==> config.mk <==
export PLATFORM = asap7
export DESIGN_NAME = spi_mem_master
export DESIGN_NICKNAME = d
export VERILOG_FILES = /design/src/rtl/spi_mem_master.sv
export SDC_FILE = /design/constraint.sdc
export NUM_CORES = 1
export LEC_CHECK = 0
export BUFFER_PORTS_ARGS = -buffer_cell BUFx2_ASAP7_75t_R
export CORE_ASPECT_RATIO = 0.8
export CORE_MARGIN = 2.5
export CORE_UTILIZATION = 38
export CORNER = BC
export DETAILED_ROUTE_END_ITERATION = 10
export GPL_TIMING_DRIVEN = 0
export MAX_ROUTING_LAYER = M5
export PLACE_DENSITY = 0.6
export SETUP_SLACK_MARGIN = 50.0
export SLEW_MARGIN = 20
export SYNTH_ARGS = -nofsm -noshare
export SYNTH_HDL_FRONTEND = slang
export SYNTH_SLANG_ARGS = --single-unit
==> constraint.sdc <==
# times in ps, capacitances in fF
create_clock -name mclk -period 240 [get_ports mclk]
set_input_delay 72 -clock mclk [delete_from_list [all_inputs] [get_ports mclk]]
set_output_delay 72 -clock mclk [all_outputs]
set_load 10 [all_outputs]
==> src/rtl/spi_mem_master.sv <==
// spi_mem_master: SPI mode-0 master for 25xx-series EEPROMs, one byte per request.
// A read is a single 0x03 frame. A write is a WREN (0x06) frame followed by a
// WRITE (0x02) frame.
// Optional macro SPI_MEM_MASTER_WIP_POLL_EN: after the WRITE frame, poll RDSR (0x05)
// until the WIP bit clears. Without it, finish pulses right after the write frame.
module spi_mem_master #(
    parameter int CLK_DIV = 25,
    parameter int CS_GAP  = 50
) (
    input  logic        mclk,
    input  logic        reset_n,
    input  logic        begin_rd,
    input  logic        begin_wr,
    output logic        finish,
    input  logic [15:0] addr,
    input  logic [7:0]  data_wr,
    output logic [7:0]  data_rd,
    output logic        busy,
    output logic        spi_clk,
    output logic        spi_mosi,
    input  logic        spi_miso,
    output logic        spi_cs
);

    // Top-level sequencing states; the frame kind selects what gets shifted.
    localparam logic [2:0] S_IDLE = 3'd0;
    localparam logic [2:0] S_GAP  = 3'd1;
    localparam logic [2:0] S_XFER = 3'd2;
    localparam logic [2:0] S_TAIL = 3'd3;
    localparam logic [2:0] S_DONE = 3'd4;

    localparam logic [1:0] K_WREN = 2'd0;
    localparam logic [1:0] K_CMD  = 2'd1;
`ifdef SPI_MEM_MASTER_WIP_POLL_EN
    localparam logic [1:0] K_POLL = 2'd2;
`endif

    localparam logic [7:0]  DIV_LAST = 8'(CLK_DIV - 1);
    localparam logic [15:0] GAP_LAST = 16'((CS_GAP > 0) ? (CS_GAP - 1) : 0);

    logic [2:0]  state;
    logic [1:0]  kind;
    logic        is_wr;
    logic [15:0] addr_q;
    logic [7:0]  data_q;
    logic [7:0]  div_cnt;
    logic [5:0]  bit_cnt;
    logic [31:0] shift_out;
    logic [7:0]  shift_in;
    logic [15:0] gap_cnt;
    logic        miso_s1;
    logic        miso_s2;
    logic [31:0] frame_word;
    logic [5:0]  frame_last;

    // Build the left-aligned frame to send and its last bit index for the current kind.
    always_comb begin
        frame_word = 32'h0;
        frame_last = 6'd7;
        case (kind)
            K_WREN: begin
                frame_word = {8'h06, 24'h0};
                frame_last = 6'd7;
            end
            K_CMD: begin
                frame_word = {(is_wr ? 8'h02 : 8'h03), addr_q, (is_wr ? data_q : 8'h00)};
                frame_last = 6'd31;
            end
`ifdef SPI_MEM_MASTER_WIP_POLL_EN
            K_POLL: begin
                frame_word = {8'h05, 24'h0};
                frame_last = 6'd15;
            end
`endif
            default: begin
                frame_word = 32'h0;
                frame_last = 6'd7;
            end
        endcase
    end

    // Two-flop synchroniser for the asynchronous MISO pin.
    always_ff @(posedge mclk or negedge reset_n) begin
        if (!reset_n) begin
            miso_s1 <= 1'b0;
            miso_s2 <= 1'b0;
        end else begin
            miso_s1 <= spi_miso;
            miso_s2 <= miso_s1;
        end
    end

    // Request handling, CS gap timing, bit shifting and frame sequencing.
    always_ff @(posedge mclk or negedge reset_n) begin
        if (!reset_n) begin
            state     <= S_IDLE;
            kind      <= K_WREN;
            is_wr     <= 1'b0;
            addr_q    <= 16'h0;
            data_q    <= 8'h0;
            div_cnt   <= 8'h0;
            bit_cnt   <= 6'h0;
            shift_out <= 32'h0;
            shift_in  <= 8'h0;
            gap_cnt   <= 16'h0;
            finish    <= 1'b0;
            busy      <= 1'b0;
            data_rd   <= 8'h0;
            spi_cs    <= 1'b1;
            spi_clk   <= 1'b0;
            spi_mosi  <= 1'b0;
        end else begin
            finish <= 1'b0;
            if (spi_cs && gap_cnt != 16'hFFFF) begin
                gap_cnt <= gap_cnt + 16'd1;
            end

            case (state)
                S_IDLE: begin
                    if (begin_rd) begin
                        addr_q <= addr;
                        data_q <= data_wr;
                        is_wr  <= 1'b0;
                        kind   <= K_CMD;
                        busy   <= 1'b1;
                        state  <= S_GAP;
                    end else if (begin_wr) begin
                        addr_q <= addr;
                        data_q <= data_wr;
                        is_wr  <= 1'b1;
                        kind   <= K_WREN;
                        busy   <= 1'b1;
                        state  <= S_GAP;
                    end
                end

                S_GAP: begin
                    if (gap_cnt >= GAP_LAST) begin
                        spi_cs    <= 1'b0;
                        spi_clk   <= 1'b0;
                        spi_mosi  <= frame_word[31];
                        shift_out <= frame_word;
                        div_cnt   <= 8'h0;
                        bit_cnt   <= 6'h0;
                        state     <= S_XFER;
                    end
                end

                S_XFER: begin
                    if (div_cnt == DIV_LAST) begin
                        div_cnt <= 8'h0;
                        if (!spi_clk) begin
                            spi_clk  <= 1'b1;
                            shift_in <= {shift_in[6:0], miso_s2};
                        end else begin
                            spi_clk   <= 1'b0;
                            shift_out <= {shift_out[30:0], 1'b0};
                            spi_mosi  <= shift_out[30];
                            bit_cnt   <= bit_cnt + 6'd1;
                            if (bit_cnt == frame_last) begin
                                state <= S_TAIL;
                            end
                        end
                    end else begin
                        div_cnt <= div_cnt + 8'd1;
                    end
                end

                S_TAIL: begin
                    if (div_cnt == DIV_LAST) begin
                        div_cnt <= 8'h0;
                        spi_cs  <= 1'b1;
                        gap_cnt <= 16'h0;
                        case (kind)
                            K_WREN: begin
                                kind  <= K_CMD;
                                state <= S_GAP;
                            end
                            K_CMD: begin
                                if (is_wr) begin
`ifdef SPI_MEM_MASTER_WIP_POLL_EN
                                    kind  <= K_POLL;
                                    state <= S_GAP;
`else
                                    state <= S_DONE;
`endif
                                end else begin
                                    data_rd <= shift_in;
                                    state   <= S_DONE;
                                end
                            end
`ifdef SPI_MEM_MASTER_WIP_POLL_EN
                            K_POLL: begin
                                state <= shift_in[0] ? S_GAP : S_DONE;
                            end
`endif
                            default: state <= S_DONE;
                        endcase
                    end else begin
                        div_cnt <= div_cnt + 8'd1;
                    end
                end

                S_DONE: begin
                    finish <= 1'b1;
                    busy   <= 1'b0;
                    state  <= S_IDLE;
                end

                default: state <= S_IDLE;
            endcase
        end
    end

endmodule

==> asap7_excerpts/config.mk <==
# From asap7/config.mk (excerpt)
# A value set with ?= is a default, which the design's own settings replace.
export DONT_USE_CELLS          = *x1p*_ASAP7* *xp*_ASAP7*
export DONT_USE_CELLS          += SDF* ICG*
export PLACE_DENSITY ?= 0.60
export MIN_ROUTING_LAYER       ?= M2
export MIN_CLK_ROUTING_LAYER   ?= M4
export MAX_ROUTING_LAYER       ?= M7
==> asap7_excerpts/tech.lef <==
# From asap7/lef/asap7_tech_1x_201209.lef (excerpt)
LAYER M2
  TYPE ROUTING ;
  DIRECTION HORIZONTAL ;
  WIDTH 0.018 ;
  PITCH 0.045 0.036 ;
END M2
LAYER M3
  TYPE ROUTING ;
  DIRECTION VERTICAL ;
  PITCH 0.036 ;
  WIDTH 0.018 ;
END M3
LAYER M4
  TYPE ROUTING ;
  DIRECTION HORIZONTAL ;
  PITCH 0.048 ;
  WIDTH 0.024 ;
END M4
LAYER M5
  TYPE ROUTING ;
  DIRECTION VERTICAL ;
  PITCH 0.048 ;
  WIDTH 0.024 ;
END M5
LAYER M6
  TYPE ROUTING ;
  DIRECTION HORIZONTAL ;
  PITCH 0.064 ;
  WIDTH 0.032 ;
END M6
LAYER M7
  TYPE ROUTING ;
  DIRECTION VERTICAL ;
  PITCH 0.064 ;
  WIDTH 0.032 ;
  TYPE ROUTING ;
  DIRECTION VERTICAL ;
END M7
# From asap7/lef/asap7sc7p5t_28_R_1x_220121a.lef (excerpt)
SITE asap7sc7p5t
  CLASS CORE ;
  SIZE 0.054 BY 0.270 ;
END asap7sc7p5t
==> asap7_excerpts/setRC.tcl <==
# From asap7/setRC.tcl (excerpt)
# kohm/um and fF/um, for estimates until the routed wires are extracted.
set_layer_rc -layer M2 -resistance 4.62311E-02 -capacitance 1.84542E-01
set_layer_rc -layer M3 -resistance 3.63251E-02 -capacitance 1.53955E-01
set_layer_rc -layer M4 -resistance 2.03083E-02 -capacitance 1.89434E-01
set_layer_rc -layer M5 -resistance 1.93005E-02 -capacitance 1.71593E-01
set_layer_rc -layer M6 -resistance 1.18619E-02 -capacitance 1.76146E-01
set_layer_rc -layer M7 -resistance 1.25311E-02 -capacitance 1.47030E-01
set_wire_rc -signal -resistance 3.23151E-02 -capacitance 1.73323E-01
set_wire_rc -clock -resistance 5.13971E-02 -capacitance 1.44549E-01
==> asap7_excerpts/cells.lib <==
/* Parts of the Liberty data used for synthesis and timing (excerpt, values as in the source).
   Cells: for some kinds of gate, the type with the most total area after synthesis of run 1. It
   also covers part of the worst setup path after layout of run 1. Delay tables are given for some
   arcs of that path, cut to the rows and columns near its slews and loads. Further tables are
   examples, with their first few index points only. Units and nominal conditions, the same in each
   file, are given once. Everything else is left out. */
/* asap7/lib/NLDM/asap7sc7p5t_AO_RVT_FF_nldm_211120.lib.gz */
library (asap7sc7p5t_AO_RVT_FF_nldm_211120) {
  delay_model : table_lookup;
  capacitive_load_unit (1,ff);
  leakage_power_unit : "1pW";
  time_unit : "1ps";
  voltage_unit : "1V";
  nom_temperature : 0;
  nom_voltage : 0.77;
  operating_conditions (PVT_0P77V_0C) {
    process : 1;
    temperature : 0;
    voltage : 0.77;
  }
  lu_table_template (delay_template_7x7_x1) {
    variable_1 : input_net_transition;
    variable_2 : total_output_net_capacitance;
  }
  cell (AOI21x1_ASAP7_75t_R) {
    area : 0.11664;
    pin (Y) {
      direction : output;
      function : "(!A1 * !B) + (!A2 * !B)";
      timing () {
        related_pin : "A1";
        timing_sense : negative_unate;
        timing_type : combinational;
        cell_fall (delay_template_7x7_x1) {
          index_1 ("5, 10");
          index_2 ("1.44, 2.88");
          values ( \
            "7.81533, 10.717", \
            "9.24866, 12.1756" \
          );
        }
      }
    }
    pin (A1) {
      direction : input;
      capacitance : 1.23979;
    }
    pin (A2) {
      direction : input;
      capacitance : 1.08977;
    }
    pin (B) {
      direction : input;
      capacitance : 1.24162;
    }
  }
}
/* asap7/lib/NLDM/asap7sc7p5t_SIMPLE_RVT_FF_nldm_211120.lib.gz */
library (asap7sc7p5t_SIMPLE_RVT_FF_nldm_250407) {
  lu_table_template (delay_template_7x7) {
    variable_1 : input_net_transition;
    variable_2 : total_output_net_capacitance;
  }
  cell (AND4x1_ASAP7_75t_R) {
    area : 0.10206;
    pin (Y) {
      direction : output;
      function : "(A * B * C * D)";
      timing () {
        related_pin : "D";
        timing_sense : positive_unate;
        timing_type : combinational;
        cell_rise (delay_template_7x7) {
          index_1 ("10, 20, 40");
          index_2 ("0.72, 1.44");
          values ( \
            "22.1376, 25.022", \
            "23.1777, 26.0617", \
            "24.6138, 27.5692" \
          );
        }
      }
    }
    pin (A) {
      direction : input;
      capacitance : 0.65759;
    }
    pin (B) {
      direction : input;
      capacitance : 0.613859;
    }
    pin (C) {
      direction : input;
      capacitance : 0.612111;
    }
    pin (D) {
      direction : input;
      capacitance : 0.630056;
    }
  }
  cell (NAND2x2_ASAP7_75t_R) {
    area : 0.1458;
    pin (Y) {
      direction : output;
      function : "(!A) + (!B)";
      timing () {
        related_pin : "B";
        timing_sense : negative_unate;
        timing_type : combinational;
        cell_rise (delay_template_7x7) {
          index_1 ("5, 10, 20, 40");
          index_2 ("1.44, 2.88");
          values ( \
            "6.34255, 8.44249", \
            "7.92297, 10.0419", \
            "10.1703, 12.9648", \
            "13.4707, 17.103" \
          );
        }
      }
    }
    pin (A) {
      direction : input;
      capacitance : 2.09909;
    }
    pin (B) {
      direction : input;
      capacitance : 2.22176;
    }
  }
  cell (NOR2x1_ASAP7_75t_R) {
    area : 0.08748;
    cell_leakage_power : 45.8729;
    leakage_power () {
      value : 45.8729;
    }
    pin (Y) {
      direction : output;
      function : "(!A * !B)";
    }
    pin (A) {
      direction : input;
      capacitance : 1.08944;
    }
    pin (B) {
      direction : input;
      capacitance : 1.10419;
    }
  }
  cell (OR2x2_ASAP7_75t_R) {
    area : 0.08748;
    pin (Y) {
      direction : output;
      function : "(A) + (B)";
      timing () {
        related_pin : "B";
        timing_sense : positive_unate;
        timing_type : combinational;
        cell_fall (delay_template_7x7) {
          index_1 ("5, 10, 20");
          index_2 ("1.44, 2.88, 5.76");
          values ( \
            "16.225, 18.6723, 22.7741", \
            "17.7157, 20.1673, 24.2669", \
            "20.7449, 23.1828, 27.2918" \
          );
        }
      }
    }
    pin (A) {
      direction : input;
      capacitance : 0.574119;
    }
    pin (B) {
      direction : input;
      capacitance : 0.572042;
    }
  }
  cell (OR3x1_ASAP7_75t_R) {
    area : 0.08748;
    cell_leakage_power : 72.8067;
    leakage_power () {
      value : 72.8067;
    }
    pin (Y) {
      direction : output;
      function : "(A) + (B) + (C)";
    }
    pin (A) {
      direction : input;
      capacitance : 0.653695;
    }
    pin (B) {
      direction : input;
      capacitance : 0.613187;
    }
    pin (C) {
      direction : input;
      capacitance : 0.646268;
    }
  }
}
/* asap7/lib/NLDM/asap7sc7p5t_SEQ_RVT_FF_nldm_220123.lib */
library (asap7sc7p5t_SEQ_RVT_FF_nldm_220123) {
  lu_table_template (delay_template_7x7) {
    variable_1 : input_net_transition;
    variable_2 : total_output_net_capacitance;
  }
  power_lut_template (passive_power_template_7x1) {
    variable_1 : input_transition_time;
  }
  cell (DFFASRHQNx1_ASAP7_75t_R) {
    area : 0.37908;
    leakage_power () {
      value : 190.671;
    }
    pin (QN) {
      direction : output;
      function : "IQN";
      timing () {
        related_pin : "CLK";
        timing_sense : non_unate;
        timing_type : rising_edge;
        cell_rise (delay_template_7x7) {
          index_1 ("5, 10, 20, 40");
          index_2 ("1.44, 2.88, 5.76");
          values ( \
            "40.4758, 46.3054, 55.9834", \
            "42.001, 47.8334, 57.5094", \
            "44.7092, 50.5411, 60.2201", \
            "48.6359, 54.4694, 64.1477" \
          );
        }
      }
    }
    pin (CLK) {
      direction : input;
      capacitance : 0.503152;
      internal_power () {
        when : "(!D * !RESETN * !SETN * !QN)";
        rise_power (passive_power_template_7x1) {
          index_1 ("5, 10, 20");
          values ( \
            "0.3345, 0.32966, 0.324972" \
          );
        }
      }
    }
    pin (D) {
      direction : input;
      capacitance : 0.623429;
    }
    pin (RESETN) {
      direction : input;
      capacitance : 0.802909;
    }
    pin (SETN) {
      direction : input;
      capacitance : 1.16446;
    }
    ff (IQN,IQNN) {
      clear : "!SETN";
      clocked_on : "CLK";
      next_state : "!D";
      preset : "!RESETN";
    }
  }
}
=== The excerpt's cells in the synthesized netlist of run 1 ===
{| class="wikitable"
|+ Cells by type
! cell !! number !! area (um2)
|-
| DFFASRHQNx1 || 113 || 42.836
|-
| NOR2x1 || 38 || 3.324
|-
| OR3x1 || 37 || 3.237
|-
| AOI21x1 || 27 || 3.149
|-
| NAND2x2 || 13 || 1.895
|-
| OR2x2 || 12 || 1.050
|-
| AND4x1 || 7 || 0.714
|-
| other types (27) || 263 || 25.500
|-
| total || 510 || 81.706
|}

=== Worst setup path after layout of run 1, arc by arc ===
Loads are pin plus wire capacitance. Wire resistance can move a delay away from a plain table lookup.

* Path type: register to register
* Launch clock arrival: 60.8 ps

{| class="wikitable"
|+ Arc by arc
! cell !! timing arc !! edges !! wire delay to the input (ps) !! slew at the input (ps) !! fanout !! load (fF) !! arc delay (ps)
|-
| DFFASRHQNx1 || CLK to QN || rise to rise || 0.0 || 10.5 || 5 || 3.84 || 50.9
|-
| AND4x1 || D to Y || rise to rise || 0.6 || 33.9 || 1 || 0.69 || 24.0
|-
| AND4x1 || C to Y || rise to rise || 0.1 || 10.3 || 1 || 2.14 || 27.1
|-
| BUFx6f || A to Y || rise to rise || 0.4 || 19.6 || 2 || 3.16 || 15.3
|-
| AOI21x1 || A1 to Y || rise to fall || 0.3 || 7.0 || 2 || 1.83 || 9.1
|-
| OR2x2 || B to Y || fall to fall || 0.2 || 15.9 || 2 || 2.07 || 20.5
|-
| BUFx6f || A to Y || fall to fall || 0.1 || 9.8 || 5 || 11.37 || 16.6
|-
| BUFx12f || A to Y || fall to fall || 2.6 || 16.0 || 5 || 4.10 || 15.1
|-
| OR3x1 || B to Y || fall to fall || 0.5 || 6.1 || 1 || 2.33 || 24.5
|-
| NAND2x2 || B to Y || fall to rise || 0.2 || 17.0 || 1 || 0.75 || 8.3
|}

* Data arrival time: 277.2 ps
* Required time: 285.4 ps
* Slack: 8.2 ps

==> impl_results.md, run 1 <==
- Worst hold path class: primary input to flip-flop
- Yosys reg bits: around 110
- Crit path time final: about 230 ps
- Share of cells above drive strength 1: approximately two fifths
- Power density over the cells: 12400 nW/um^2
- CTS tree: built
- GPL Wtd Cong: just under 0.6
- Nets: 790
- FP Rows: 47
- CP Class: flip-flop to flip-flop
- Total I/O pin count: between 40 and 50
- H-tree Lvls: 4
- Area of the die: slightly below 400 sq um
- Most common cell in the netlist: DFFASRHQNx1
- Die Ht: 18.1 microns
- Vias in the first global route: around 5.3k
- Port Buffers: about 40
- Clk_skew: 4.20 ps
- Area contributors post-synth: DFFASRHQNx1, NOR2x1, OR3x1
- Synth warn: 1
- FMAX: around 4.3 GHz
- Die X: 21.4 microns
- Ant diodes: 0
- Clock transition at path regs: 13 ps
- Ys flop type: DFFASRHQNx1
- First-pass DRT Iterations: 4
- Max_slew headroom: 69.8%
- Avg WL per Cell: just under 2 microns
- Fill count: 1022
- Inst Count DP: around 760
- CTS max path bufs: 2
- Asr flop ratio synth: 100%
- CTS sink count: 113
- DRC Markers: 0
- Root Driver: BUFx4
- Sequential cell area fraction in the yosys report: around 52%
- Total Routed Length: between 1500 and 2000 microns
- Final hold slack: ~8.5 ps
- Fin cells: between 800 and 900
- Gate Count Post-Synth: 510
- Core box area: 207 sq um
- Max Slew Vio Count: 0
- Post-synth top area share: a little over half
- Top cells by count, synth: DFFASRHQNx1, NOR2x1, OR3x1, AO21x1, INVx1
- Total gr overflow: 0
- Starting density of the core: a little under 40%
- Cell Area, Synth: 81.7 sq um
- Leak pwr: 70.4 nW
- Total CTS buffers: 17
- CP max FO: 5
- Hold Violations, Final: 0
- Worst vdd ir: around 8.1 mV
- Clock latency on the worst-skew pair: around 62 ps
- Synth-to-Final Area Change: 33.0%
- Final core occ: 52.5%
- Post-synth top area cell: DFFASRHQNx1
- Drt initial violations: ~150
- First-pass GRT wire length: 2690 microns
- Via count: between 5k and 6k
- Largest net degree at the start of global routing: approximately 50
- WP data required: between 200 and 300 ps
- Hold buffer count at cts: 0
- Max-cap violations: 0
- Worst setup SP type: flip-flop
- GRT Resource Usage Total: roughly 6.9%
- CP Data Arrival Time: around 280 ps
- Final ANT Viol Nets: 0
- Syn_area_per_cell: approximately 0.16 sq um
- HPWL after detailed placement: between 1000 and 1500 microns
- CP endpoint kind: flip-flop
- Unique cell type count in the Yosys netlist: 34
- Status: complete, no violations
- Final setup fails: 0
- RSZ-0062 raised after global routing: yes
- Period utilisation layout: between 90% and 100%
- DR vias/cell: between 6 and 7
- Actual slew at the worst max-slew pin: roughly 97 ps
final timing paths:
check                                start            end  slack (ps)  cells past startpoint
worst max-delay path            div_cnt[1]  shift_out[22]           8                      9
worst min-delay path              spi_miso        miso_s1           9                      1
worst max register to register  div_cnt[1]  shift_out[22]           8                      9
worst min register to register     miso_s1        miso_s2          32                      1
max in group asynchronous          reset_n         spi_cs         133                      2
min in group asynchronous          reset_n     data_rd[0]          15                      1
critical path, cell delays in order (launching register included):
cell,delay (ps)
DFFASRHQNx1,51
AND4x1,24
AND4x1,27
BUFx6f,15
AOI21x1,9
OR2x2,21
BUFx6f,17
BUFx12f,15
OR3x1,25
NAND2x2,8
layout by cell type (no fill, tap or decap), drive strengths merged:
cell type / netlist / routed
AND2: 18 / 18
AND3: 24 / 24
AND4: 7 / 7
AO21: 35 / 35
AO32: 2 / 2
AOI21: 27 / 27
AOI211: 1 / 1
BUF: 30 / 172
DFFASRHQN: 113 / 113
INV: 32 / 42
NAND2: 42 / 42
NAND3: 2 / 2
NOR2: 38 / 38
NOR3: 1 / 1
OA21: 16 / 16
OA211: 11 / 11
OA22: 17 / 17
OAI21: 16 / 16
OAI22: 3 / 3
OR2: 12 / 12
OR3: 41 / 41
OR4: 14 / 14
OR5: 1 / 1
TIEHI: 1 / 113
XOR2: 6 / 6
state kept, by name (all words and copies together), names as in the netlist:
name / cells
miso_s1: 1
data_rd: 8
spi_cs: 1
spi_mosi: 1
bit_cnt: 6
finish: 1
gap_cnt: 16
spi_clk: 1
data_q: 8
div_cnt: 8
busy: 1
miso_s2: 1
is_wr: 1
shift_out: 31
shift_in: 8
addr_q: 16
kind: 1
state: 3
logic make-up (layout without fill, tap and decap cells):
logic type	Yosys count	in the layout	share of synthesized area [%]
simple gates	200	200	23.3
buf+inv	62	214	5.51
flops	113	113	52.4
xor+xnor	6	6	1.18
compound gates	128	128	17.5
other cells	1	113	0.0535
cell type report:
cell class	count	area, sq um	share of cell area, %
clock buffers	22	4.26	3.92
clock inverters	10	0.889	0.818
flip-flops and latches	113	42.8	39.4
inverters	32	1.60	1.48
plain buffers	30	4.08	3.76
well taps	94	2.74	2.52
tie cells	113	4.94	4.55
repair buffers	120	12.4	11.4
multi-input cells	334	34.9	32.1
through the flow:
stage	power (W)	cell area (sq um)	setup WS (ps)	TNS (ps)
final	0.00134	109	8.23	0
after global routing	0.00138	109	4.48	0
after CTS	0.00135	107	10.8	0
after detailed placement	0.000503	93.3	2.70	0
after global placement	0.000500	92.7	-38.0	-38.0
after floorplan	0.000474	87.0	17.3	0
metal layers:
metal	routed length, microns	track usage [%]	part of all wire (%)	vias to the layer above
M1	-	-	-	2142
M5	52	1.68	3.1	0
M3	788	9.73	47	275
M4	153	2.07	9.1	40
M7	0	-	0	-
M6	0	-	0	0
M2	690	12.7	41	3251
repair_timing:
item / 4_1_cts / 5_1_grt
gates cloned: 4 / 1
pin swaps: 31 / 20
setup endpoints to repair: 92 / 121
setup buffers: 65 / 7
gates resized for setup: 82 / 26
power by group:
part	internal [W]	total, W	switching [W]
clock	0.000516	0.000850	0.000333
combinational	0.0000122	0.0000471	0.0000349
sequential	0.000446	0.000447	0.000000179
total	0.000975	0.00134	0.000368
No activity file was read; power rests on OpenSTA's default activity.
==> run 2, diff against run 1 <==
--- a/config.mk
+++ b/config.mk
@@ -5,7 +5,7 @@
 export SDC_FILE = /design/constraint.sdc
 export NUM_CORES = 1
 export LEC_CHECK = 0
-export BUFFER_PORTS_ARGS = -buffer_cell BUFx2_ASAP7_75t_R
+export BUFFER_PORTS_ARGS = -buffer_cell BUFx4_ASAP7_75t_R
 export CORE_ASPECT_RATIO = 0.8
 export CORE_MARGIN = 2.5
 export CORE_UTILIZATION = 38
==> impl_results.md, run 2 (synthesis gave the netlist of run 1 again) <==
- Worst setup SP type: flip-flop
- CTS sink count: 113 (unchanged)
- HPWL after detailed placement: 1090 microns (-2.1%)
- Actual slew at the worst max-slew pin: 101 ps (+4.23 ps)
- Largest registers: shift_out: 31 flops, addr_q: 16 flops, gap_cnt: 16 flops
- Clk_skew: 3.55 ps (-0.641 ps)
- Fill count: 1004 (-1.8%)
- Max_slew headroom: 68.5% (-1.3 points)
- Nets: 797 (+0.89%)
- Crit path time final: 221 ps (-10.7 ps)
- GRT Resource Usage Total: 6.83% (-0.11 points)
- Area of the die: 388 sq um (unchanged)
- Worst Reg2Reg Path Length in Cells: 9 (unchanged)
- Hold depth: 1 (unchanged)
- Design area: 110 sq um (+1.5%)
- Clock transition at path regs: 11 ps (-2 ps)
- R2R Setup Slk: 19 ps (+11 ps)
- GRT M3 Usage: 9.46% (-0.27 points)
- Power density over the cells: 12600 nW/um^2 (+2.0%)
- Share of cells above drive strength 1: 39.0% (+0.34 points)
- Final hold slack: 14.8 ps (+6.27 ps)
- CP Class: flip-flop to flip-flop
- Die Ht: 18.1 microns (unchanged)
- Worst vdd ir: 6.96 mV (-14%)
- DR vias/cell: 6.50 (-1.1%)
- Final core occ: 53.3% (+0.79 points)
- Final setup fails: 0 (unchanged)
- RSZ-0062 raised after global routing: yes
- Final ANT Viol Nets: 0 (unchanged)
- Total Routed Length: 1660 microns (-1.4%)
- Grt M2 use: 12.3% (-0.37 points)
- DRC Markers: 0 (unchanged)
- Largest net degree at the start of global routing: 114 (+130%)
- Total I/O pin count: 42 (unchanged)
- Die X: 21.4 microns (unchanged)
- Post-DP Area: 93.9 sq um (+0.58%)
- Vias in the first global route: 5137 (-2.6%)
- Max reg flops: 31 (unchanged)
- CTS max path bufs: 2 (unchanged)
- FMAX: 4.52 GHz (+4.8%)
- Hold Violations, Final: 0 (unchanged)
- Total gr overflow: 0 (unchanged)
- WP data required: 286 ps (about the same)
- Total CTS buffers: 17 (unchanged)
- Critical R2R Capture: shift_out[17]
- Area of the multi-input gates: 35.2 sq um (+0.92%)
- Port Buffers: 41 (unchanged)
- First-pass GRT wire length: 2640 microns (-1.7%)
- M4 usage: 2.14% (+0.070 points)
- Avg WL per Cell: 1.90 microns (-2.0%)
- Hold Startpoint: spi_miso
- Most frequent cells in the layout: DFFASRHQNx1, TIEHIx1, BUFx3
- Reg area: 42.8 sq um (unchanged)
- Starting density of the core: 39.5% (unchanged)
- Max-cap violations: 0 (unchanged)
- Leak pwr: 72.4 nW (+2.8%)
- CP endpoint kind: flip-flop
- Core box area: 207 sq um (unchanged)
- Clock latency on the worst-skew pair: 61 ps (about the same)
- Via count: 5685 (-0.40%)
- H-tree Lvls: 4 (unchanged)
- Total Neg Setup Slack: 0 ps (unchanged)
- Most Crowded Layer GR: M2
- Drt initial violations: 137 (-11%)
- Ant diodes: 0 (unchanged)
- GPL Wtd Cong: 0.567 (-3.0%)
- Hold path endpoint: miso_s1
- Final Power: 0.00139 W (+3.5%)
- Worst R2R Start: div_cnt[1]
- CP max FO: 10 (+5)
- Largest Register: shift_out
- First-pass DRT Iterations: 3 (-1)
- CTS tree: built
- Status: complete, no violations
- Root Driver: BUFx4
- FP Rows: 47 (unchanged)
- Period utilisation layout: 92.1% (-4.4 points)
- Synth-to-Final Area Change: 35.0%
- Worst hold path class: primary input to flip-flop
- Max Slew Vio Count: 0 (unchanged)
- CP Data Arrival Time: 267 ps (-10 ps)
==> run 2: changes by cell type in the layout (fill, tap and decap cells not counted), sizes merged <==
cell  change
BUF      +10
INV       -4
==> run 2: worst max-delay path by stage <==
stage	from	to	slack, ps
final	div_cnt[1]	shift_out[17]	19
after detailed placement	div_cnt[0]	shift_out[13]	4
after floorplan	div_cnt[0]	shift_out[22]	17
after CTS	div_cnt[2]	shift_out[20]	22
after global routing	div_cnt[2]	shift_out[19]	13
after global placement	div_cnt[0]	shift_out[23]	2
==> run 2: metrics by stage <==
step                      std cells  setup slack (ps)
after floorplan                 622              17.3
after global placement          757              2.29
after detailed placement        757              4.00
after CTS                       852              21.6
after global routing            874              12.6
final                           874              18.9
==> run 2: routing by layer <==
layer / up-vias / wire length [microns]
M4: 41 / 156
M2: 3199 / 675
M3: 289 / 767
M5: 0 / 61
M6: 0 / 0
M7: - / 0
M1: 2156 / -
==> run 2: where the power goes <==
group          internal, W  switching (W)
logic            0.0000182      0.0000349
registers         0.000447    0.000000251
clock network     0.000578       0.000313
total              0.00104       0.000348
==> run 2: area by class of cell <==
type,instances,area share (%)
Buffer,30,3.54
Timing Repair Buffer,127,12.4
Clock inverter,6,0.449
Tie cell,113,4.48
Tap cell,94,2.48
Multi-Input combinational cell,334,31.9
Inverter,32,1.45
Sequential cell,113,38.8
Clock buffer,25,4.44
==> run 2: repair_timing <==
item	in CTS	in global routing
gates cloned	1	0
pin swaps	21	22
resized for setup	55	32
hold buffers	0	0
setup buffers	63	20
setup endpoints to repair	93	119
==> run 2: worst max-delay path, stage by stage, from the launching register on <==
cell and delay, ps:
DFFASRHQNx1 44, AND4x1 23, AND4x1 26, BUFx6f 15
AOI21x1 10, OR2x2 19, BUFx6f 17, BUFx12f 16
OR3x1 25, NAND2x2 8
